This run uses the IHP SG13G2 PDK with a modified .lib file. The gates' delay, capacitance and power values were changed, so the results differ from those of the original IHP SG13G2. The other PDK files (.lef, .gds, wire RC) are unchanged.

[src/rtl/in_service_ctrl.sv]
// in_service_ctrl: in-service register, EOI/rotation commands and in-service priority resolution
module in_service_ctrl #(
  parameter int NUM_IRQ = 8,
  localparam int PTR_W = $clog2(NUM_IRQ)
) (
  input  logic               clk,
  input  logic               reset_n,
  input  logic               ack_valid,
  input  logic [NUM_IRQ-1:0] ack_vector,
  input  logic               auto_eoi,
  input  logic               eoi_valid,
  input  logic [2:0]         eoi_cmd,
  input  logic [PTR_W-1:0]   eoi_level,
  input  logic               special_mask_mode,
  input  logic [NUM_IRQ-1:0] interrupt_mask,
  output logic [NUM_IRQ-1:0] in_service_register,
  output logic [NUM_IRQ-1:0] highest_level_in_service,
  output logic [PTR_W-1:0]   priority_rotate,
  output logic               rotate_in_aeoi,
  output logic               eoi_error
);
  function automatic logic [PTR_W-1:0] low_idx(input logic [NUM_IRQ-1:0] v);
    low_idx = '0;
    for (int i = NUM_IRQ - 1; i >= 0; i--)
      if (v[i]) low_idx = PTR_W'(i);
  endfunction

  logic [NUM_IRQ-1:0]   eff, rot, pick, hl;
  logic [PTR_W-1:0]     sh;
  logic [2*NUM_IRQ-1:0] dbl_r, dbl_l;
  logic [NUM_IRQ-1:0]   isr_n;
  logic [PTR_W-1:0]     ptr_n;
  logic                 raeoi_n, err_n;

  // Rotate so the highest-priority level lands at bit 0, isolate the lowest set bit, rotate back
  always_comb begin
    eff   = in_service_register & ~(special_mask_mode ? interrupt_mask : '0);
    sh    = priority_rotate + PTR_W'(1);
    dbl_r = {eff, eff} >> sh;
    rot   = dbl_r[NUM_IRQ-1:0];
    pick  = rot & (~rot + NUM_IRQ'(1));
    dbl_l = {pick, pick} << sh;
    hl    = dbl_l[2*NUM_IRQ-1:NUM_IRQ];
  end

  // Next state: EOI/mode command acts on the current ISR first, then the ack is merged and its AEOI rotate wins
  always_comb begin
    isr_n   = in_service_register;
    ptr_n   = priority_rotate;
    raeoi_n = rotate_in_aeoi;
    err_n   = 1'b0;
    if (eoi_valid) begin
      case (eoi_cmd)
        3'b001, 3'b101: begin
          if (hl == '0) err_n = 1'b1;
          else begin
            isr_n = isr_n & ~hl;
            if (eoi_cmd[2]) ptr_n = low_idx(hl);
          end
        end
        3'b011, 3'b111: begin
          err_n = ~in_service_register[eoi_level];
          isr_n[eoi_level] = 1'b0;
          if (eoi_cmd[2]) ptr_n = eoi_level;
        end
        3'b110: ptr_n = eoi_level;
        3'b100: raeoi_n = 1'b1;
        3'b000: raeoi_n = 1'b0;
        default: ;
      endcase
    end
    if (ack_valid && ack_vector != '0) begin
      if (!auto_eoi) isr_n = isr_n | ack_vector;
      else if (rotate_in_aeoi) ptr_n = low_idx(ack_vector);
    end
  end

  // State and registered outputs
  always_ff @(posedge clk or negedge reset_n) begin
    if (!reset_n) begin
      in_service_register      <= '0;
      highest_level_in_service <= '0;
      priority_rotate          <= PTR_W'(NUM_IRQ - 1);
      rotate_in_aeoi           <= 1'b0;
      eoi_error                <= 1'b0;
    end else begin
      in_service_register      <= isr_n;
      highest_level_in_service <= hl;
      priority_rotate          <= ptr_n;
      rotate_in_aeoi           <= raeoi_n;
      eoi_error                <= err_n;
    end
  end
endmodule
[config.mk]
export PLATFORM = ihp-sg13g2
export DESIGN_NAME = in_service_ctrl
export DESIGN_NICKNAME = d
export VERILOG_FILES = /design/src/rtl/in_service_ctrl.sv
export SDC_FILE = /design/constraint.sdc
export NUM_CORES = 1
export LEC_CHECK = 0
export ABC_AREA = 1
export CAP_MARGIN = 5
export CORE_ASPECT_RATIO = 1.75
export CORE_MARGIN = 30
export CORE_UTILIZATION = 55
export DETAILED_ROUTE_END_ITERATION = 8
export DONT_BUFFER_PORTS = 1
export GPL_TIMING_DRIVEN = 1
export LIB_FILES = /design/modified/sg13g2_stdcell_typ_1p20V_25C.lib
export PLACE_DENSITY = 0.74
export SYNTH_ARGS = -nofsm -noshare
export SYNTH_HDL_FRONTEND = slang
export SYNTH_SLANG_ARGS = --single-unit
[constraint.sdc]
create_clock -name clk -period 1.8 [get_ports clk]
set_input_delay 0.45 -clock clk [delete_from_list [all_inputs] [get_ports clk]]
set_output_delay 0.45 -clock clk [all_outputs]
set_load 0.02 [all_outputs]
[ihp-sg13g2_excerpts/config.mk]
# Excerpt of ihp-sg13g2/config.mk
# A value set with ?= is a default, which the design's own settings replace.
export DONT_USE_CELLS += \
sg13g2_lgcp_1 \
sg13g2_sighold \
sg13g2_slgcp_1 \
sg13g2_dfrbp_2
export MIN_ROUTING_LAYER    ?= Metal2
export MAX_ROUTING_LAYER    ?= Metal5
[ihp-sg13g2_excerpts/tech.lef]
# Excerpt of ihp-sg13g2/lef/sg13g2_tech.lef
LAYER Metal2
  TYPE ROUTING ;
  DIRECTION VERTICAL ;
  PITCH 0.48 ;
  WIDTH 0.20 ;
END Metal2
LAYER Metal3
  TYPE ROUTING ;
  DIRECTION HORIZONTAL ;
  PITCH 0.42 ;
  WIDTH 0.20 ;
END Metal3
LAYER Metal4
  TYPE ROUTING ;
  DIRECTION VERTICAL ;
  PITCH 0.48 ;
  WIDTH 0.20 ;
END Metal4
LAYER Metal5
  TYPE ROUTING ;
  DIRECTION HORIZONTAL ;
  PITCH 0.42 ;
  WIDTH 0.20 ;
END Metal5
# Excerpt of ihp-sg13g2/lef/sg13g2_stdcell.lef
SITE CoreSite
  CLASS CORE ;
  SIZE 0.48 BY 3.78 ;
END CoreSite
[ihp-sg13g2_excerpts/setRC.tcl]
# Excerpt of ihp-sg13g2/setRC.tcl
# kohm/um and pF/um, for estimates until the routed wires are extracted.
set_layer_rc -layer Metal2 -resistance 2.53519E-03 -capacitance 1.69121E-04
set_layer_rc -layer Metal3 -resistance 1.54329E-03 -capacitance 1.82832E-04
set_layer_rc -layer Metal4 -resistance 6.31424E-04 -capacitance 1.66454E-04
set_layer_rc -layer Metal5 -resistance 6.84051E-04 -capacitance 8.57431E-05
set_wire_rc -signal -resistance 2.07259E-03 -capacitance 1.73072E-04
set_wire_rc -clock -resistance 2.48603E-03 -capacitance 1.44812E-04
[ihp-sg13g2_excerpts/modified/cells.lib]
/* modified .lib: these are not the original PDK's values */
/* An excerpt, not the whole library; the values are the modified ones that the flow read. It holds,
   for a selection of cell families, the type with the most instances after synthesis (run 1). Some
   cells of the worst setup path after layout (run 1) are included. Delay tables are given for some
   arcs of that path, cut to the rows and columns near its slews and loads. Further tables are
   examples, with their first few index points only. Everything else is left out. */
/* /design/modified/sg13g2_stdcell_typ_1p20V_25C.lib (modified) */
library (sg13g2_stdcell_typ_1p20V_25C) {
  delay_model : table_lookup;
  capacitive_load_unit (1,pf);
  leakage_power_unit : "1pW";
  time_unit : "1ns";
  voltage_unit : "1V";
  nom_voltage : 1.2;
  power_lut_template (POWER_7x7ds1) {
    variable_1 : input_transition_time;
    variable_2 : total_output_net_capacitance;
  }
  lu_table_template (TIMING_DELAY_7x7ds1) {
    variable_1 : input_net_transition;
    variable_2 : total_output_net_capacitance;
  }
  power_lut_template (passive_POWER_7x1ds1) {
    variable_1 : input_transition_time;
  }
  cell (sg13g2_a21oi_1) {
    area : 9.072;
    cell_leakage_power : 59.528;
    pin (Y) {
      direction : "output";
      function : "!((A1*A2)+B1)";
    }
    pin (A1) {
      direction : "input";
      capacitance : 0.00316462;
      rise_capacitance : 0.00313522;
      fall_capacitance : 0.00319402;
    }
    pin (A2) {
      direction : "input";
      capacitance : 0.00320196;
      rise_capacitance : 0.00325061;
      fall_capacitance : 0.00315332;
    }
    pin (B1) {
      direction : "input";
      capacitance : 0.0030222;
      rise_capacitance : 0.00309624;
      fall_capacitance : 0.00294818;
    }
  }
  cell (sg13g2_a21oi_2) {
    area : 14.5152;
    pin (Y) {
      direction : "output";
      function : "!((A1*A2)+B1)";
      timing () {
        related_pin : "A2";
        timing_sense : negative_unate;
        timing_type : combinational;
        cell_fall (TIMING_DELAY_7x7ds1) {
          index_1 ("0.0186, 0.0966");
          index_2 ("0.001, 0.0468");
          values ( \
            "0.0325801, 0.11034", \
            "0.0549604, 0.14025" \
          );
        }
      }
    }
    pin (A1) {
      direction : "input";
      capacitance : 0.00610369;
      rise_capacitance : 0.00604602;
      fall_capacitance : 0.00616136;
    }
    pin (A2) {
      direction : "input";
      capacitance : 0.00638429;
      rise_capacitance : 0.00647993;
      fall_capacitance : 0.00628866;
    }
    pin (B1) {
      direction : "input";
      capacitance : 0.00592212;
      rise_capacitance : 0.00607073;
      fall_capacitance : 0.00577349;
    }
  }
  cell (sg13g2_buf_1) {
    area : 7.2576;
    cell_leakage_power : 63.9839;
    pin (X) {
      direction : "output";
      function : "A";
    }
    pin (A) {
      direction : "input";
      capacitance : 0.00201442;
      rise_capacitance : 0.00204053;
      fall_capacitance : 0.0019883;
    }
  }
  cell (sg13g2_buf_4) {
    area : 14.5152;
    pin (X) {
      direction : "output";
      function : "A";
      timing () {
        related_pin : "A";
        timing_sense : positive_unate;
        timing_type : combinational;
        cell_fall (TIMING_DELAY_7x7ds1) {
          index_1 ("0.0186, 0.0966, 0.174");
          index_2 ("0.001, 0.0936, 0.156");
          values ( \
            "0.0393401, 0.079787, 0.102097", \
            "0.0629024, 0.103985, 0.126394", \
            "0.0784507, 0.120847, 0.143236" \
          );
        }
      }
    }
    pin (A) {
      direction : "input";
      capacitance : 0.00329491;
      rise_capacitance : 0.00343469;
      fall_capacitance : 0.00315515;
    }
  }
  cell (sg13g2_dfrbpq_1) {
    area : 48.9888;
    cell_leakage_power : 592.199;
    pin (Q) {
      direction : "output";
      function : "IQ";
      timing () {
        related_pin : "CLK";
        timing_sense : non_unate;
        timing_type : rising_edge;
        cell_rise (TIMING_DELAY_7x7ds1) {
          index_1 ("0.0186, 0.0966");
          index_2 ("0.001, 0.0234, 0.039");
          values ( \
            "0.143807, 0.203832, 0.243682", \
            "0.178372, 0.238926, 0.278883" \
          );
        }
      }
    }
    pin (CLK) {
      direction : "input";
      capacitance : 0.00290816;
      rise_capacitance : 0.00311782;
      fall_capacitance : 0.00266357;
      internal_power () {
        rise_power (passive_POWER_7x1ds1) {
          index_1 ("0.0186, 0.0966");
          values ( \
            "0.0109363, 0.0105539" \
          );
        }
      }
    }
    pin (D) {
      direction : "input";
      capacitance : 0.0014906;
      rise_capacitance : 0.00148001;
      fall_capacitance : 0.00150121;
    }
    pin (RESET_B) {
      direction : "input";
      capacitance : 0.00534099;
      rise_capacitance : 0.00535142;
      fall_capacitance : 0.0053323;
    }
    ff (IQ,IQN) {
      clear : "RESET_B'";
      clocked_on : "CLK";
      next_state : "D";
    }
  }
  cell (sg13g2_inv_1) {
    area : 5.4432;
    cell_leakage_power : 49.1425;
    pin (Y) {
      direction : "output";
      function : "!(A)";
      timing () {
        related_pin : "A";
        timing_sense : negative_unate;
        timing_type : combinational;
        cell_fall (TIMING_DELAY_7x7ds1) {
          index_1 ("0.0186, 0.0966");
          index_2 ("0.001, 0.0234");
          values ( \
            "0.0157082, 0.0569971", \
            "0.0313505, 0.0931015" \
          );
        }
      }
      internal_power () {
        related_pin : "A";
        rise_power (POWER_7x7ds1) {
          index_1 ("0.0186, 0.0966, 0.174");
          index_2 ("0.001, 0.0234, 0.039");
          values ( \
            "0.00198906, 0.00255781, 0.00254999", \
            "0.00198848, 0.00224121, 0.00234164", \
            "0.00222883, 0.00216825, 0.00222891" \
          );
        }
      }
    }
    pin (A) {
      direction : "input";
      capacitance : 0.0028101;
      rise_capacitance : 0.00286082;
      fall_capacitance : 0.0027594;
    }
  }
  cell (sg13g2_mux2_1) {
    area : 18.144;
    cell_leakage_power : 145.34;
    pin (X) {
      direction : "output";
      function : "(!S*A0)+(S*A1)";
      timing () {
        related_pin : "A0";
        timing_sense : positive_unate;
        timing_type : combinational;
        cell_rise (TIMING_DELAY_7x7ds1) {
          index_1 ("0.0186, 0.0966");
          index_2 ("0.001, 0.0234, 0.039");
          values ( \
            "0.0575442, 0.108982, 0.141314", \
            "0.0834113, 0.135091, 0.167494" \
          );
        }
      }
    }
    pin (A0) {
      direction : "input";
      capacitance : 0.00264152;
      rise_capacitance : 0.00268186;
      fall_capacitance : 0.00260118;
    }
    pin (A1) {
      direction : "input";
      capacitance : 0.00274038;
      rise_capacitance : 0.00278056;
      fall_capacitance : 0.0027002;
    }
    pin (S) {
      direction : "input";
      capacitance : 0.00479779;
      rise_capacitance : 0.00484176;
      fall_capacitance : 0.00475383;
    }
  }
  cell (sg13g2_nand2_1) {
    area : 7.2576;
    cell_leakage_power : 87.7452;
    pin (Y) {
      direction : "output";
      function : "!(A*B)";
    }
    pin (A) {
      direction : "input";
      capacitance : 0.00279935;
      rise_capacitance : 0.00283981;
      fall_capacitance : 0.00275889;
    }
    pin (B) {
      direction : "input";
      capacitance : 0.00288878;
      rise_capacitance : 0.00300315;
      fall_capacitance : 0.00277439;
    }
  }
  cell (sg13g2_nand2_2) {
    area : 10.8864;
    pin (Y) {
      direction : "output";
      function : "!(A*B)";
      timing () {
        related_pin : "A";
        timing_sense : negative_unate;
        timing_type : combinational;
        cell_rise (TIMING_DELAY_7x7ds1) {
          index_1 ("0.0186, 0.0966");
          index_2 ("0.001, 0.0468");
          values ( \
            "0.0241249, 0.102298", \
            "0.0459868, 0.152635" \
          );
        }
      }
    }
    pin (A) {
      direction : "input";
      capacitance : 0.00542387;
      rise_capacitance : 0.00551369;
      fall_capacitance : 0.00533406;
    }
    pin (B) {
      direction : "input";
      capacitance : 0.00554174;
      rise_capacitance : 0.00577374;
      fall_capacitance : 0.00530973;
    }
  }
  cell (sg13g2_nor2_1) {
    area : 7.2576;
    cell_leakage_power : 58.8757;
    pin (Y) {
      direction : "output";
      function : "!(A+B)";
      internal_power () {
        related_pin : "B";
        rise_power (POWER_7x7ds1) {
          index_1 ("0.0186, 0.0966, 0.174");
          index_2 ("0.001, 0.0234");
          values ( \
            "0.00272673, 0.00323673", \
            "0.0026249, 0.00292754", \
            "0.002813, 0.00290054" \
          );
        }
      }
    }
    pin (A) {
      direction : "input";
      capacitance : 0.003588;
      rise_capacitance : 0.00355437;
      fall_capacitance : 0.00362163;
    }
    pin (B) {
      direction : "input";
      capacitance : 0.00344449;
      rise_capacitance : 0.00353147;
      fall_capacitance : 0.0033575;
    }
  }
  cell (sg13g2_nor3_2) {
    area : 16.3296;
    pin (Y) {
      direction : "output";
      function : "!(A+B+C)";
      timing () {
        related_pin : "C";
        timing_sense : negative_unate;
        timing_type : combinational;
        cell_fall (TIMING_DELAY_7x7ds1) {
          index_1 ("0.0186, 0.0966, 0.174");
          index_2 ("0.001, 0.0468");
          values ( \
            "0.0149027, 0.0510264", \
            "0.0295055, 0.0825935", \
            "0.0369856, 0.106214" \
          );
        }
      }
    }
    pin (A) {
      direction : "input";
      capacitance : 0.00679643;
      rise_capacitance : 0.00671881;
      fall_capacitance : 0.00687405;
    }
    pin (B) {
      direction : "input";
      capacitance : 0.00678712;
      rise_capacitance : 0.00678518;
      fall_capacitance : 0.00678906;
    }
    pin (C) {
      direction : "input";
      capacitance : 0.00657478;
      rise_capacitance : 0.00677692;
      fall_capacitance : 0.00637264;
    }
  }
  cell (sg13g2_o21ai_1) {
    area : 9.072;
    cell_leakage_power : 111.443;
    pin (Y) {
      direction : "output";
      function : "!((A1+A2)*B1)";
      timing () {
        related_pin : "A1";
        timing_sense : negative_unate;
        timing_type : combinational;
        cell_rise (TIMING_DELAY_7x7ds1) {
          index_1 ("0.0186, 0.0966, 0.174");
          index_2 ("0.001, 0.0234");
          values ( \
            "0.0541416, 0.181138", \
            "0.0772321, 0.207386", \
            "0.092246, 0.22985" \
          );
        }
      }
    }
    pin (A1) {
      direction : "input";
      capacitance : 0.00404586;
      rise_capacitance : 0.00415702;
      fall_capacitance : 0.0039347;
    }
    pin (A2) {
      direction : "input";
      capacitance : 0.00400872;
      rise_capacitance : 0.00423305;
      fall_capacitance : 0.00378439;
    }
    pin (B1) {
      direction : "input";
      capacitance : 0.00385156;
      rise_capacitance : 0.00395954;
      fall_capacitance : 0.00374357;
    }
  }
  cell (sg13g2_or2_1) {
    area : 9.072;
    cell_leakage_power : 129.831;
    pin (X) {
      direction : "output";
      function : "(A+B)";
      timing () {
        related_pin : "A";
        timing_sense : positive_unate;
        timing_type : combinational;
        cell_rise (TIMING_DELAY_7x7ds1) {
          index_1 ("0.0186, 0.0966");
          index_2 ("0.001, 0.0234");
          values ( \
            "0.0631307, 0.137022", \
            "0.104754, 0.179231" \
          );
        }
      }
    }
    pin (A) {
      direction : "input";
      capacitance : 0.00234531;
      rise_capacitance : 0.00233634;
      fall_capacitance : 0.00235428;
    }
    pin (B) {
      direction : "input";
      capacitance : 0.00218226;
      rise_capacitance : 0.00223151;
      fall_capacitance : 0.00213301;
    }
  }
  cell (sg13g2_xnor2_1) {
    area : 14.5152;
    cell_leakage_power : 151.918;
    pin (Y) {
      direction : "output";
      function : "!(A^B)";
      timing () {
        related_pin : "A";
        timing_sense : non_unate;
        timing_type : combinational;
        cell_rise (TIMING_DELAY_7x7ds1) {
          index_1 ("0.0186, 0.0966");
          index_2 ("0.001, 0.0234");
          values ( \
            "0.0511323, 0.17523", \
            "0.0770215, 0.205468" \
          );
        }
      }
    }
    pin (A) {
      direction : "input";
      capacitance : 0.00460987;
      rise_capacitance : 0.00463708;
      fall_capacitance : 0.00458265;
    }
    pin (B) {
      direction : "input";
      capacitance : 0.00417241;
      rise_capacitance : 0.00418988;
      fall_capacitance : 0.00415495;
    }
  }
}
# results with the modified .lib
* Word level (Yosys, flattened, before mapping)
Index checks and enable logic that the tools add are counted.
Widths: inputs -> output; s select.
** Cells by class
- Add/sub/neg operators :: 2
- Order comparisons :: 2
- Equal/unequal tests :: 6
- Shifts and indexed selects :: 2
- Multiplexer cells :: 38
- Bitwise logic cells :: 10
- Reductions and logical operators :: 9
** Operators by type and width (count)
- $mux 3 :: 23
- $mux 8 :: 5
- $and 8x8->8 :: 4
- $not 8->8 :: 4
- $pmux 8 s2 :: 1
- $shl 16x3->16 :: 1
- $shr 16x3->8 :: 1
- $eq 3x3->1 const B :: 4
- $pmux 3 s3 :: 1
- $add 8x1->8 const B :: 1
- $logic_not 8->1 :: 1
- $or 8x8->8 :: 1
- $reduce_bool 8->1 :: 1
- $lt 3x4->1 const B :: 1
- $mux 1 :: 4
- $pmux 1 s2 :: 2
- $reduce_or 2->1 :: 2
- $add 3x1->3 const B :: 1
- $bmux 1 s3 :: 1
- $demux 1 s3 :: 1
- $eq 3x1->1 const B :: 1
- $eq 3x2->1 const B :: 1
- $ge 3x1->1 const B :: 1
- $logic_not 3->1 :: 1
- 4 further kinds :: 5
** Word-level totals
- Bits in registers :: 21
- Word-level logic and storage cells :: 74

* Logic depth before layout (Yosys ltp)
Gate-level depths: netlist (run 1).
- Word-level depth :: 23
- Gate-level depth with buffers :: 28
- Gate-level depth less buffers :: 27

* Least setup slack after synthesis (run 1)
OpenSTA, ideal clock, no wires.
- Path type :: input -> register
- From :: input special_mask_mode
- To :: register priority_rotate[0]
- Setup time :: 0.105 ns
- Data arrival time :: 1.714 ns
- Required time :: 1.695 ns
- Slack :: -0.020 ns
- Stages on the path :: 25
- Buffers on the path :: 1
- Path through :: buf_1 > a21oi_1 > nor2_1 > nor3_1 > nor3_2 > nor2_1 > nor3_2 > nand2_2 > nor4_2 > nor2_1 > nor3_2 > nor3_1 > nor2_2 > nor2_1 > nand2_2 > nor2_2 > nor2b_2 > nor2b_1 > nor2b_1 > nor2b_1 > nor2b_1 > nor2b_1 > nor2b_1 > nor2b_1 > inv_1
** On the way
- Cells in the longest elaborated chain, start to end :: 23
- Elaborated cells between the ends (all ways) :: 24
- Those cells by class :: add/sub (1); shift (2); mux (16); bitwise (4); reduce/logical (1)
** Ends and longest elaborated chain
- from (decl) :: line 14 : input logic special_mask_mode,
- $mux 8 (*) :: line 37 : eff = in_service_register & ~(special_mask_mode ? interrupt_mask : '0);
- $not 8->8 (*) :: line 37
- $and 8x8->8 (*) :: line 37
- $shr 16x3->8 (*) :: line 39 : dbl_r = {eff, eff} >> sh;
- $not 8->8 :: line 41 : pick = rot & (~rot + NUM_IRQ'(1));
- $add 8x1->8 :: line 41
- $and 8x8->8 (*) :: line 41
- $shl 16x3->16 (*) :: line 42 : dbl_l = {pick, pick} << sh;
- named net dbl_l[15] :: line 30 : logic [2*NUM_IRQ-1:0] dbl_r, dbl_l;
- $mux 3 (8 in series) :: line 25 : if (v[i]) low_idx = PTR_W'(i);
- $mux 3 :: line 58 : if (eoi_cmd[2]) ptr_n = low_idx(hl);
- $mux 3 (*) :: line 55 : if (hl == '0) err_n = 1'b1;
- $pmux 3 s3 (*) :: line 53 : case (eoi_cmd)
- $mux 3 (*) :: line 52 : if (eoi_valid) begin
- $mux 3 :: line 74 : else if (rotate_in_aeoi) ptr_n = low_idx(ack_vector);
- $mux 3 :: line 73 : if (!auto_eoi) isr_n = isr_n | ack_vector;
- $mux 3 (*) :: line 72 : if (ack_valid && ack_vector != '0) begin
- to (signal assigned) :: line 83 : priority_rotate <= PTR_W'(NUM_IRQ - 1);
- to (signal assigned) :: line 89 : priority_rotate <= ptr_n;
- to (decl) :: line 18 : output logic [PTR_W-1:0] priority_rotate,
Mark *: on every way through the listed nets, which the timed path passes. The rest lies on a longest branch.
A chain may end at the register's enable or synchronous reset.

* Final worst setup path (run 1)
- From :: input interrupt_mask[7]
- To :: register priority_rotate[2]
** On the way
- Elaborated cells between the ends (all ways) :: 24
- Those cells by class :: add/sub (1); shift (2); mux (16); bitwise (4); reduce/logical (1)
** RTL lines
- from (decl) :: line 15 : input logic [NUM_IRQ-1:0] interrupt_mask,
- $mux 8 (*) :: line 37
- $not 8->8 (*) :: line 37
- $and 8x8->8 (*) :: line 37
- $shr 16x3->8 (*) :: line 39
- $not 8->8 :: line 41
- $add 8x1->8 :: line 41
- $and 8x8->8 (*) :: line 41
- $shl 16x3->16 (*) :: line 42
- named net dbl_l[14] :: line 30
- $mux 3 (7 in series) :: line 25
- $mux 3 :: line 58
- $mux 3 (*) :: line 55
- $pmux 3 s3 (*) :: line 53
- $mux 3 (*) :: line 52
- $mux 3 :: line 74
- $mux 3 :: line 73
- $mux 3 (*) :: line 72
Marks and branches as above.

* The excerpt's cells in the synthesized netlist (run 1)
** Instances and area
- nor2_1 :: count 79, area of all instances 573.4 µm²
- inv_1 :: count 53, area of all instances 288.5 µm²
- a21oi_1 :: count 27, area of all instances 244.9 µm²
- dfrbpq_1 :: count 21, area of all instances 1028.8 µm²
- nor3_2 :: count 9, area of all instances 147.0 µm²
- buf_1 :: count 9, area of all instances 65.3 µm²
- nand2_1 :: count 5, area of all instances 36.3 µm²
- mux2_1 :: count 3, area of all instances 54.4 µm²
- nand2_2 :: count 2, area of all instances 21.8 µm²
- o21ai_1 :: count 2, area of all instances 18.1 µm²
- xnor2_1 :: count 1, area of all instances 14.5 µm²
- or2_1 :: count 1, area of all instances 9.1 µm²
- types not in the excerpt (16) :: count 128, area of all instances 1313.3 µm²
- all cells :: count 340, area of all instances 3815.4 µm²

* Worst setup path after layout (run 1), arc by arc
With extracted wires. A load is pins plus wire; the timer also models wire resistance, so a delay can differ from the table's value at that load.
** Launch
- Path type :: input -> register
- Input arrival :: 0.4500 ns
** Arcs
- a21oi_2 :: arc A2 -> Y, transitions rise -> fall, wire delay to the input 0.0001 ns, slew at the input 0.0003 ns, load 0.0163 pF, cell delay 0.0527 ns
- nor2_2 :: arc A -> Y, transitions fall -> rise, wire delay to the input 0.0001 ns, slew at the input 0.0494 ns, load 0.0111 pF, cell delay 0.0543 ns
- buf_1 :: arc A -> X, transitions rise -> rise, wire delay to the input 0.0001 ns, slew at the input 0.0430 ns, load 0.0083 pF, cell delay 0.0513 ns
- nor3_2 :: arc C -> Y, transitions rise -> fall, wire delay to the input 0.0001 ns, slew at the input 0.0271 ns, load 0.0141 pF, cell delay 0.0273 ns
- nor3_2 :: arc A -> Y, transitions fall -> rise, wire delay to the input 0.0002 ns, slew at the input 0.0272 ns, load 0.0114 pF, cell delay 0.0809 ns
- nor2_2 :: arc A -> Y, transitions rise -> fall, wire delay to the input 0.0001 ns, slew at the input 0.0709 ns, load 0.0119 pF, cell delay 0.0400 ns
- nor3_2 :: arc A -> Y, transitions fall -> rise, wire delay to the input 0.0001 ns, slew at the input 0.0259 ns, load 0.0074 pF, cell delay 0.0684 ns
- nand2_2 :: arc B -> Y, transitions rise -> fall, wire delay to the input 0.0000 ns, slew at the input 0.0557 ns, load 0.0046 pF, cell delay 0.0627 ns
- buf_4 :: arc A -> X, transitions fall -> fall, wire delay to the input 0.0000 ns, slew at the input 0.0398 ns, load 0.0270 pF, cell delay 0.0570 ns
- nor4_2 :: arc D -> Y, transitions fall -> rise, wire delay to the input 0.0004 ns, slew at the input 0.0219 ns, load 0.0137 pF, cell delay 0.0952 ns
- nor2_1 :: arc B -> Y, transitions rise -> fall, wire delay to the input 0.0001 ns, slew at the input 0.1157 ns, load 0.0166 pF, cell delay 0.0699 ns
- nor3_2 :: arc C -> Y, transitions fall -> rise, wire delay to the input 0.0003 ns, slew at the input 0.0540 ns, load 0.0187 pF, cell delay 0.0937 ns
- (+2 left out)
- nor2_1 :: arc A -> Y, transitions rise -> fall, wire delay to the input 0.0001 ns, slew at the input 0.0591 ns, load 0.0087 pF, cell delay 0.0409 ns
- nand2_2 :: arc A -> Y, transitions fall -> rise, wire delay to the input 0.0001 ns, slew at the input 0.0294 ns, load 0.0145 pF, cell delay 0.0513 ns
- buf_1 :: arc A -> X, transitions rise -> rise, wire delay to the input 0.0002 ns, slew at the input 0.0496 ns, load 0.0037 pF, cell delay 0.0446 ns
- buf_1 :: arc A -> X, transitions rise -> rise, wire delay to the input 0.0000 ns, slew at the input 0.0163 ns, load 0.0042 pF, cell delay 0.0366 ns
- buf_1 :: arc A -> X, transitions rise -> rise, wire delay to the input 0.0000 ns, slew at the input 0.0167 ns, load 0.0068 pF, cell delay 0.0414 ns
- nor3_1 :: arc B -> Y, transitions rise -> fall, wire delay to the input 0.0001 ns, slew at the input 0.0229 ns, load 0.0038 pF, cell delay 0.0240 ns
- nor3_1 :: arc C -> Y, transitions fall -> rise, wire delay to the input 0.0000 ns, slew at the input 0.0289 ns, load 0.0044 pF, cell delay 0.0607 ns
- nor2b_1 :: arc A -> Y, transitions rise -> fall, wire delay to the input 0.0000 ns, slew at the input 0.0667 ns, load 0.0039 pF, cell delay 0.0297 ns
- nor2_1 :: arc B -> Y, transitions fall -> rise, wire delay to the input 0.0000 ns, slew at the input 0.0192 ns, load 0.0041 pF, cell delay 0.0366 ns
- nor2b_1 :: arc A -> Y, transitions rise -> fall, wire delay to the input 0.0000 ns, slew at the input 0.0372 ns, load 0.0050 pF, cell delay 0.0253 ns
- nor2b_1 :: arc A -> Y, transitions fall -> rise, wire delay to the input 0.0000 ns, slew at the input 0.0202 ns, load 0.0041 pF, cell delay 0.0368 ns
- inv_1 :: arc A -> Y, transitions rise -> fall, wire delay to the input 0.0000 ns, slew at the input 0.0350 ns, load 0.0017 pF, cell delay 0.0204 ns
** At the end point
- Data arrival time :: 1.7504 ns
- Required time :: 1.8117 ns
- Slack :: 0.0613 ns

# results with the modified .lib
==> flow_summary.yaml, run 1 <==
run_status:
  run_status: "finished, final reports clean"
sta:
  drv_fanout: 0
  tightest_slew_ps: 268
  fmax_mhz: 575
  fin_ws_ps: 61.3
  skew_ps: 4.32
  final.min_clock_period_ps: 1740
  setup_violations: 0
  hold_viol: 0
  min_period_over_period: 0.966
  slew_headroom: 0.893
  slew_viol_final: 0
clock_tree:
  htreeDepth: 2
  hold_buffers: 0
  clock_latency_ps: 120
  cts-root-buf: "buf_4"
  cts_tree: "done"
  clock-sinks: 21
  clk_pin_slew_worst_paths_ps: 30
  clockBufferDepth: 2
  numCtsBuffers: 5
yosys:
  yosysUniqueCellTypes: 28
  ys.flop_type: "dfrbpq_1"
  synth.largest_area_cell: "dfrbpq_1"
  syn_nets: 368
  syn_area_sq_um: 3820
  synth_seq_cells: 21
  synthCells: 340
  ys_warn_count: 1
  avgSynthCellArea_sq_um: 11.2
  synth_area_leaders: "dfrbpq_1 27%, nor2_1 15%, nor3_1 14%, inv_1 7.6%, a21oi_1 6.4%"
  synth-seq-area-share: 0.270
  netlist.area_leader.share: 0.270
worst_setup_path:
  worstSetupPathType: "in2reg"
  crit_fanout: 4
  end_kind: "flop"
  worstRegToRegCells: 26
  start_kind: "primary input"
  required_ps: 1810
  critPathArrivalTime_ps: 1750
drt:
  wl_per_cell_um: 26.5
  dr.pass1.iters: 4
  dr.first_iter.drc_count: 209
  wl_metal4_mm: 1.03
  wl_metal3_mm: 3.64
  num_vias: 2593
  highest_layer: "Metal5"
  wl_metal2_mm: 5.89
  ant_nets: 0
  wirelength_mm: 10.6
  viasPerCell: 6.50
  post-route-drc-count: 0
cells_and_area:
  n_antenna_cell: 0
  seq_area_sq_um: 1030
  final_common_cell: "nor2_1"
  multi_input_area_sq_um: 2680
  nFillCells: 381
  area_growth_syn_to_layout_pct: 21.0
  most-common-layout-cells: "58 x nor2_1, 56 x inv_1, 52 x buf_1"
  post-route-util: 0.675
  nets: 426
  drive_gt1_frac: 0.248
grt:
  grt.overflow.total: 0
  antenna_found_initial: 0
  grt_pass1_wl_mm: 15.1
  grt_max_degree: 22
  grt.total_usage: 0.0641
  grt_pass1_vias: 2227
power:
  power_density_nw_per_um2: 712
  leakagePower_nw: 123
  peakVddDrop_mv: 6.38
floorplan:
  die_h_um: 170
  dieWidth_um: 123
  rows: 29
  dieArea_sq_um: 20900
  initial_core_util: 0.558
  n_tap_cell: 0
  boundaryPins: 49
  coreArea_sq_um: 6840
placed_design:
  place.gp.congestion: 0.527
  pre_cts_slack_ps: -68.1
  portBuffers: 0
  place_hpwl_mm: 8.57
run:
  cap_violations: 0
worst_hold_path:
  worstHoldPathType: "reg2reg"
  min_delay_path_depth: 2
critical path, cell delays in order:
cell and delay [ps]:
a21oi_2 50, nor2_2 50, buf_1 50, nor3_2 30, nor3_2 80, nor2_2 40
nor3_2 70, nand2_2 60, buf_4 60, nor4_2 100, nor2_1 70, nor3_2 90
nor3_2 40, nor2_1 60, nor2_1 40, nand2_2 50, buf_1 40, buf_1 40
buf_1 40, nor3_1 20, nor3_1 60, nor2b_1 30, nor2_1 40, nor2b_1 30
nor2b_1 40, inv_1 20
kinds of logic after synthesis:
kind of cell / after synthesis / share of synthesized area
AO/OA/AOI/OAI: 47 / 0.129
XOR/XNOR: 1 / 0.00380
buffers and inverters: 67 / 0.108
flip-flops: 21 / 0.270
multiplexers: 3 / 0.0143
AND/OR/NAND/NOR: 201 / 0.475
power breakdown:
part	internal [mW]	switching, mW	total, mW
Clock	0.128	0.118	0.246
Combinational	0.902	1.20	2.10
Sequential	0.835	0.103	0.938
Total	1.87	1.42	3.29
state kept, by name (all words and copies together) (netlist names):
register	cells
highest_level_in_service	8
in_service_register	8
priority_rotate	3
eoi_error	1
rotate_in_aeoi	1
routing by layer:
metal   up-vias  GRT usage
Metal2     1181      0.198
Metal4        4    0.00630
Metal3      145     0.0710
Metal5        -          0
Metal1     1263          -
synth_stat cells, types with 4 or more instances:
cell type / n
nor3_1: 60
nor2_1: 79
a21oi_1: 27
nor2b_1: 21
a22oi_1: 8
inv_1: 53
nand3b_1: 4
buf_1: 9
nor3_2: 9
nor2_2: 8
nor4_1: 4
nand2_1: 5
a221oi_1: 9
dfrbpq_1: 21
through the flow:
step	setup TNS [ps]	hold WS [ps]	std cells	total power, mW	cell area, sq um
finish	0	337	399	3.29	4620
global route	-143	355	399	3.49	4620
CTS	0	343	383	2.92	4160
detailed placement	-182	333	375	2.67	4070
global placement	-80.5	318	375	2.64	4070
floorplan	0	302	340	2.17	3820
final timing paths:
check                                              from                          endpoint  slack (ps)
min                          rotate_in_aeoi$_DFFE_PN0P_        rotate_in_aeoi$_DFFE_PN0P_         340
max                                   interrupt_mask[7]      priority_rotate[2]$_DFF_PN1_          60
min reg2reg                  rotate_in_aeoi$_DFFE_PN0P_        rotate_in_aeoi$_DFFE_PN0P_         340
min in group asynchronous                       reset_n        rotate_in_aeoi$_DFFE_PN0P_         430
max in group asynchronous                       reset_n  in_service_register[6]$_DFF_PN0_        1350
max reg2reg                priority_rotate[0]$_DFF_PN1_      priority_rotate[2]$_DFF_PN1_         100
repair_timing:
action,in CTS,in global routing
endpoints found under the hold margin,0,0
gates resized for setup,0,63
setup endpoints to repair,0,3
setup buffers,0,16
cell type report:
type / instances / share of cell area
Clock buffer: 5 / 0.0157
Clock inverter: 3 / 0.00354
Inverter: 55 / 0.0672
Multi-Input combinational cell: 252 / 0.580
Sequential cell: 21 / 0.223
Timing Repair Buffer: 63 / 0.110
(Power assumes the default switching activity.)
==> run 2, diff against run 1 <==
CORE_ASPECT_RATIO = unset   (was 1.75)
CORE_UTILIZATION = 58   (was 55)
GPL_TIMING_DRIVEN = 0   (was 1)
MAX_ROUTING_LAYER = Metal4   (was unset)
PLACE_DENSITY = 0.78   (was 0.74)
# results with the modified .lib
==> run 2 against run 1 <==
The flow now finishes with violations (negative setup slack). Cell count down 1.0%. First-iteration DRC count up 6.2%. Register-to-register slack worse by 170 ps. Critical path depth unchanged. Largest power group unchanged.
==> flow_summary.yaml, run 2 (synthesis results as in run 1) <==
run_status:
  run_status: "finished with violations"
  violations: "negative setup slack"
sta:
  min_period_over_period: 1.05
  slew_headroom: 0.892
  slew_viol_final: 0
  fmax_mhz: 531
  fin_ws_ps: -84.2
  tightest_slew_ps: 270
  setup_violations: 3
  fin_tns_setup_ps: -106
  final.min_clock_period_ps: 1880
  skew_ps: 6.58
  drv_fanout: 0
  hold_viol: 0
worst_hold_path:
  min_from: "rotate_in_aeoi$_DFFE_PN0P_"
  worstHoldPathType: "reg2reg"
  min_delay_path_depth: 2
  hold_path_end: "rotate_in_aeoi$_DFFE_PN0P_"
grt:
  grt.overflow.total: 0
  grt.total_usage: 0.0934
  antenna_found_initial: 0
  gr-max-usage-layer: "Metal2"
  grt_pass1_vias: 2312
  grt_pass1_wl_mm: 15.2
  grt_use_metal2: 0.166
  metal3_usage: 0.109
  grt_max_degree: 22
  use_metal4: 0
worst_setup_path:
  end_kind: "flop"
  worstSetupPathType: "in2reg"
  r2r_slack_ps: -70
  crit_slowest_cell: "nor3_2"
  critPathArrivalTime_ps: 1900
  crit_buf_inv: 3
  timing.rr.end: "priority_rotate[0]$_DFF_PN1_"
  crit_fanout: 8
  rr_startpoint: "priority_rotate[0]$_DFF_PN1_"
  cp_common_cell: "nor2b_1"
  start_kind: "primary input"
  cp_slowest_stage_delay_ps: 110
  crit_family: "simple AND/OR/NAND/NOR gates"
  worstRegToRegCells: 27
  required_ps: 1820
cells_and_area:
  reg.largest.list: "highest_level_in_service: 8 flops, in_service_register: 8 flops, priority_rotate: 3 flops"
  n_antenna_cell: 0
  post-route-util: 0.755
  area_growth_syn_to_layout_pct: 26.6
  layout.cells.non_filler: 395
  drive_gt1_frac: 0.342
  nets: 422
  final_common_cell: "inv_1"
  most-common-layout-cells: "54 x inv_1, 47 x nor2_1, 43 x buf_1"
placed_design:
  portBuffers: 0
  dpl.cell_count: 350
  place.gp.congestion: 0.680
  pre_cts_slack_ps: -327
  place_hpwl_mm: 7.79
power:
  peakVddDrop_mv: 6.53
  power_density_nw_per_um2: 735
  leakagePower_nw: 104
  power_mw: 3.55
floorplan:
  initial_core_util: 0.596
  n_tap_cell: 0
  coreArea_sq_um: 6400
  rows: 21
  dieArea_sq_um: 19900
  dieWidth_um: 141
  boundaryPins: 49
  die_h_um: 141
clock_tree:
  cts-root-buf: "buf_4"
  clock-sinks: 21
  htreeDepth: 2
  clk_pin_slew_worst_paths_ps: 30
  clockBufferDepth: 2
  cts_tree: "done"
  clock_latency_ps: 120
  numCtsBuffers: 5
drt:
  ant_nets: 0
  viasPerCell: 7.04
  wirelength_mm: 11.9
  wl_per_cell_um: 30.2
  post-route-drc-count: 0
  dr.pass1.iters: 5
  num_vias: 2781
  dr.first_iter.drc_count: 222
run:
  cap_violations: 0
==> run 2: metrics by stage <==
step	cell area (sq um)	hold WS (ps)
after floorplan	3820	302
after global placement	3820	332
after detailed placement	3900	328
after CTS	4380	341
after global routing	4830	363
final	4830	344
==> run 2: timing repair <==
item | 4_1_cts | 5_1_grt
pin swaps | 9 | 34
hold buffers | 0 | 0
gates resized for setup | 59 | 52
endpoints found under the setup margin | 12 | 4
setup buffers | 13 | 24
==> run 2: per-layer routing <==
layer / part of all wire / wire length [um]
Metal4: 0.15 / 1740
Metal2: 0.44 / 5310
Metal5: 0 / 0
Metal3: 0.41 / 4880
==> run 2: cell type report <==
| class | instances | area, sq um |
|---|---|---|
| clock buffer | 5 | 72.6 |
| multi-input combinational | 252 | 2800 |
| timing repair buffer | 47 | 414 |
| sequential | 21 | 1040 |
| buffer | 12 | 163 |
| clock inverter | 3 | 16.3 |
| fill | 271 | 1570 |
| inverter | 55 | 325 |
==> run 2: worst max path at each step <==
stage	to	start	depth (start not counted)	slack, ps
final	priority_rotate[0]$_DFF_PN1_	special_mask_mode	26	-80
after global routing	priority_rotate[0]$_DFF_PN1_	priority_rotate[0]$_DFF_PN1_	29	-140
after CTS	priority_rotate[0]$_DFF_PN1_	special_mask_mode	26	0.6
after detailed placement	priority_rotate[0]$_DFF_PN1_	priority_rotate[1]$_DFF_PN1_	29	-330
after global placement	priority_rotate[1]$_DFF_PN1_	special_mask_mode	24	-240
after floorplan	priority_rotate[2]$_DFF_PN1_	special_mask_mode	24	7
==> run 2: worst reg2reg max path: stages (launching register included) <==
cell,delay [ps]
dfrbpq_1,170
buf_8,60
buf_1,70
buf_1,140
nor2_2,70
nor3_2,110
nor3_2,50
nor2_2,70
nor2_1,40
inv_1,60
nor2b_1,40
mux2_1,100
nor2_1,60
a21oi_2,40
nor2_1,60
nor2_2,40
nor2_2,60
nand2_2,80
nor2_2,70
nor2b_2,40
nor2b_1,60
nor2b_1,40
nor2b_1,40
nor2b_1,30
nor2b_1,50
nor2b_1,30
nor2b_1,50
inv_1,20
==> run 2: where the power goes <==
part,internal (mW),switching (mW)
clock,0.128,0.120
sequential,0.844,0.151
combinational,0.992,1.31
total,1.97,1.58
==> run 3, diff against run 2 <==
BUFFER_PORTS_ARGS = -buffer_cell sg13g2_buf_4   (was unset)
CORE_ASPECT_RATIO = 1.75   (was unset)
CORE_UTILIZATION = 52   (was 58)
DONT_BUFFER_PORTS = unset   (was 1)
PLACE_DENSITY = 0.79   (was 0.78)
# results with the modified .lib
==> run 3 against run 2 <==
The run still ends with negative setup slack unresolved. Worst setup slack better by 43 ps. Maximum frequency grew 2.3%. Cell count up 14%. Sequential power shrank 10%. Clock power fell by 2%. Total power up 6.2%. Critical path type unchanged.
==> flow_summary.yaml, run 3 (synthesis results as in run 1) <==
drt:
  viasPerCell: 6.51
  dr.first_iter.drc_count: 285
  num_vias: 2925
  ant_nets: 0
  dr.pass1.iters: 5
  post-route-drc-count: 0
  wl_per_cell_um: 27.2
  wirelength_mm: 12.2
clock_tree:
  hold_buffers: 0
  numCtsBuffers: 5
  cts_tree: "done"
  htreeDepth: 2
  clock-sinks: 21
  clockBufferDepth: 2
  clock_latency_ps: 120
  cts-root-buf: "buf_4"
  clk_pin_slew_worst_paths_ps: 30
grt:
  grt_max_degree: 9
  grt_pass1_vias: 2466
  grt.overflow.total: 0
  grt_pass1_wl_mm: 16.6
  metal3_usage: 0.0749
  use_metal4: 0.00147
  grt_use_metal2: 0.214
  gr-max-usage-layer: "Metal2"
  grt.total_usage: 0.0948
  antenna_found_initial: 0
power:
  switching_share: 0.431
  power_density_nw_per_um2: 680
  leakagePower_nw: 103
  power_mw: 3.77
  power_frac_seq: 0.237
  p_int_mw: 2.14
  peakVddDrop_mv: 8.06
  power_switching_mw: 1.63
  pwr-share-clk: 0.065
  p_comb_frac: 0.698
placed_design:
  dpl.cell_count: 399
  place_hpwl_mm: 8.79
  place.gp.congestion: 0.646
  portBuffers: 46
  placed_area_sq_um: 4580
cells_and_area:
  final_common_cell: "buf_4"
  most-common-layout-cells: "54 x buf_4, 53 x inv_1, 49 x buf_1"
  nets: 476
  n_antenna_cell: 0
  area_growth_syn_to_layout_pct: 45.4
  drive_gt1_frac: 0.401
  design_area_sq_um: 5550
  reg.largest.list: "highest_level_in_service: 8 flops, in_service_register: 8 flops, priority_rotate: 3 flops"
  layout.cells.non_filler: 449
sta:
  slew_headroom: 0.899
  tightest_slew_ps: 253
  drv_fanout: 0
  rsz0062_at_grt: "yes"
  setup_violations: 3
  skew_ps: 2.63
  fin_tns_setup_ps: -56.6
  final.min_clock_period_ps: 1840
  min_period_over_period: 1.02
  slew_viol_final: 0
  hold_ws_ps: 287
  fin_ws_ps: -41.0
  fmax_mhz: 543
  hold_viol: 0
worst_setup_path:
  worstSetupPathType: "in2reg"
  crit_fanout: 4
  cp_slowest_stage_delay_ps: 110
  critPathArrivalTime_ps: 1850
  cp_common_cell: "nor2b_1"
  crit_slowest_cell: "nor3_2"
  start_kind: "primary input"
  end_kind: "flop"
  required_ps: 1810
run:
  cap_violations: 0
floorplan:
  boundaryPins: 49
  dieWidth_um: 125
  initial_core_util: 0.541
  coreArea_sq_um: 7050
  die_h_um: 173
  rows: 29
  dieArea_sq_um: 21600
  n_tap_cell: 0
run_status:
  violations: "negative setup slack"
  run_status: "finished with violations"
worst_hold_path:
  worstHoldPathType: "reg2reg"
-- run 3: cell types whose count changed in the layout (fill, tap and decap cells not counted), sizes merged --
cell / before / now
buf: 64 / 118
-- run 3: path summary, 6_finish.rpt --
kind | startpoint | end | slack, ps | depth (start not counted)
setup / recovery | interrupt_mask[0] | priority_rotate[0]$_DFF_PN1_ | -40 | 28
hold / removal | rotate_in_aeoi$_DFFE_PN0P_ | rotate_in_aeoi$_DFFE_PN0P_ | 290 | 2
setup reg to reg | priority_rotate[0]$_DFF_PN1_ | priority_rotate[0]$_DFF_PN1_ | -20 | 32
hold reg to reg | rotate_in_aeoi$_DFFE_PN0P_ | rotate_in_aeoi$_DFFE_PN0P_ | 290 | 2
max in group asynchronous | reset_n | highest_level_in_service[5]$_DFF_PN0_ | 830 | 4
min in group asynchronous | reset_n | in_service_register[1]$_DFF_PN0_ | 640 | 2
-- run 3: layer usage --
| layer | vias up | wire length [um] |
|---|---|---|
| Metal1 | 1369 | - |
| Metal2 | 1318 | 6850 |
| Metal3 | 238 | 3920 |
| Metal4 | 0 | 1430 |
| Metal5 | - | 0 |
-- run 3: critical path, delay by kind of cell --
kind / cells / cell delay, ps
buf+inv: 5 / 220
simple gates: 22 / 1140
compound gates: 1 / 50
-- run 3: stage by stage --
stage | worst slack [ps] | utilization
after global placement | -260 | 0.637
after detailed placement | -306 | 0.650
final | -41.0 | 0.787
after global routing | -113 | 0.787
after floorplan | 7.33 | -
after CTS | 0.589 | 0.708
-- run 3: layout make-up --
| type | instances | area [sq um] |
|---|---|---|
| Timing Repair Buffer | 101 | 1140 |
| Inverter | 55 | 323 |
| Clock buffer | 5 | 72.6 |
| Fill cell | 309 | 1500 |
| Multi-Input combinational cell | 252 | 2810 |
| Buffer | 12 | 160 |
| Sequential cell | 21 | 1030 |
| Clock inverter | 3 | 16.3 |
-- run 3: power by group through the flow --
stage / clock, mW / combinational, mW / sequential, mW
5_1_grt: 0.262 / 2.79 / 0.907
2_1_floorplan: 0 / 1.21 / 0.958
3_3_place_gp: 0 / 1.79 / 0.893
3_5_place_dp: 0 / 1.86 / 0.895
6_report: 0.244 / 2.63 / 0.894
4_1_cts: 0.246 / 2.12 / 0.893
-- run 3: repair_timing --
action,4_1_cts,5_1_grt
endpoints found under the setup margin,12,9
gates resized for setup,38,69
pin swaps,13,42
setup buffers,16,26
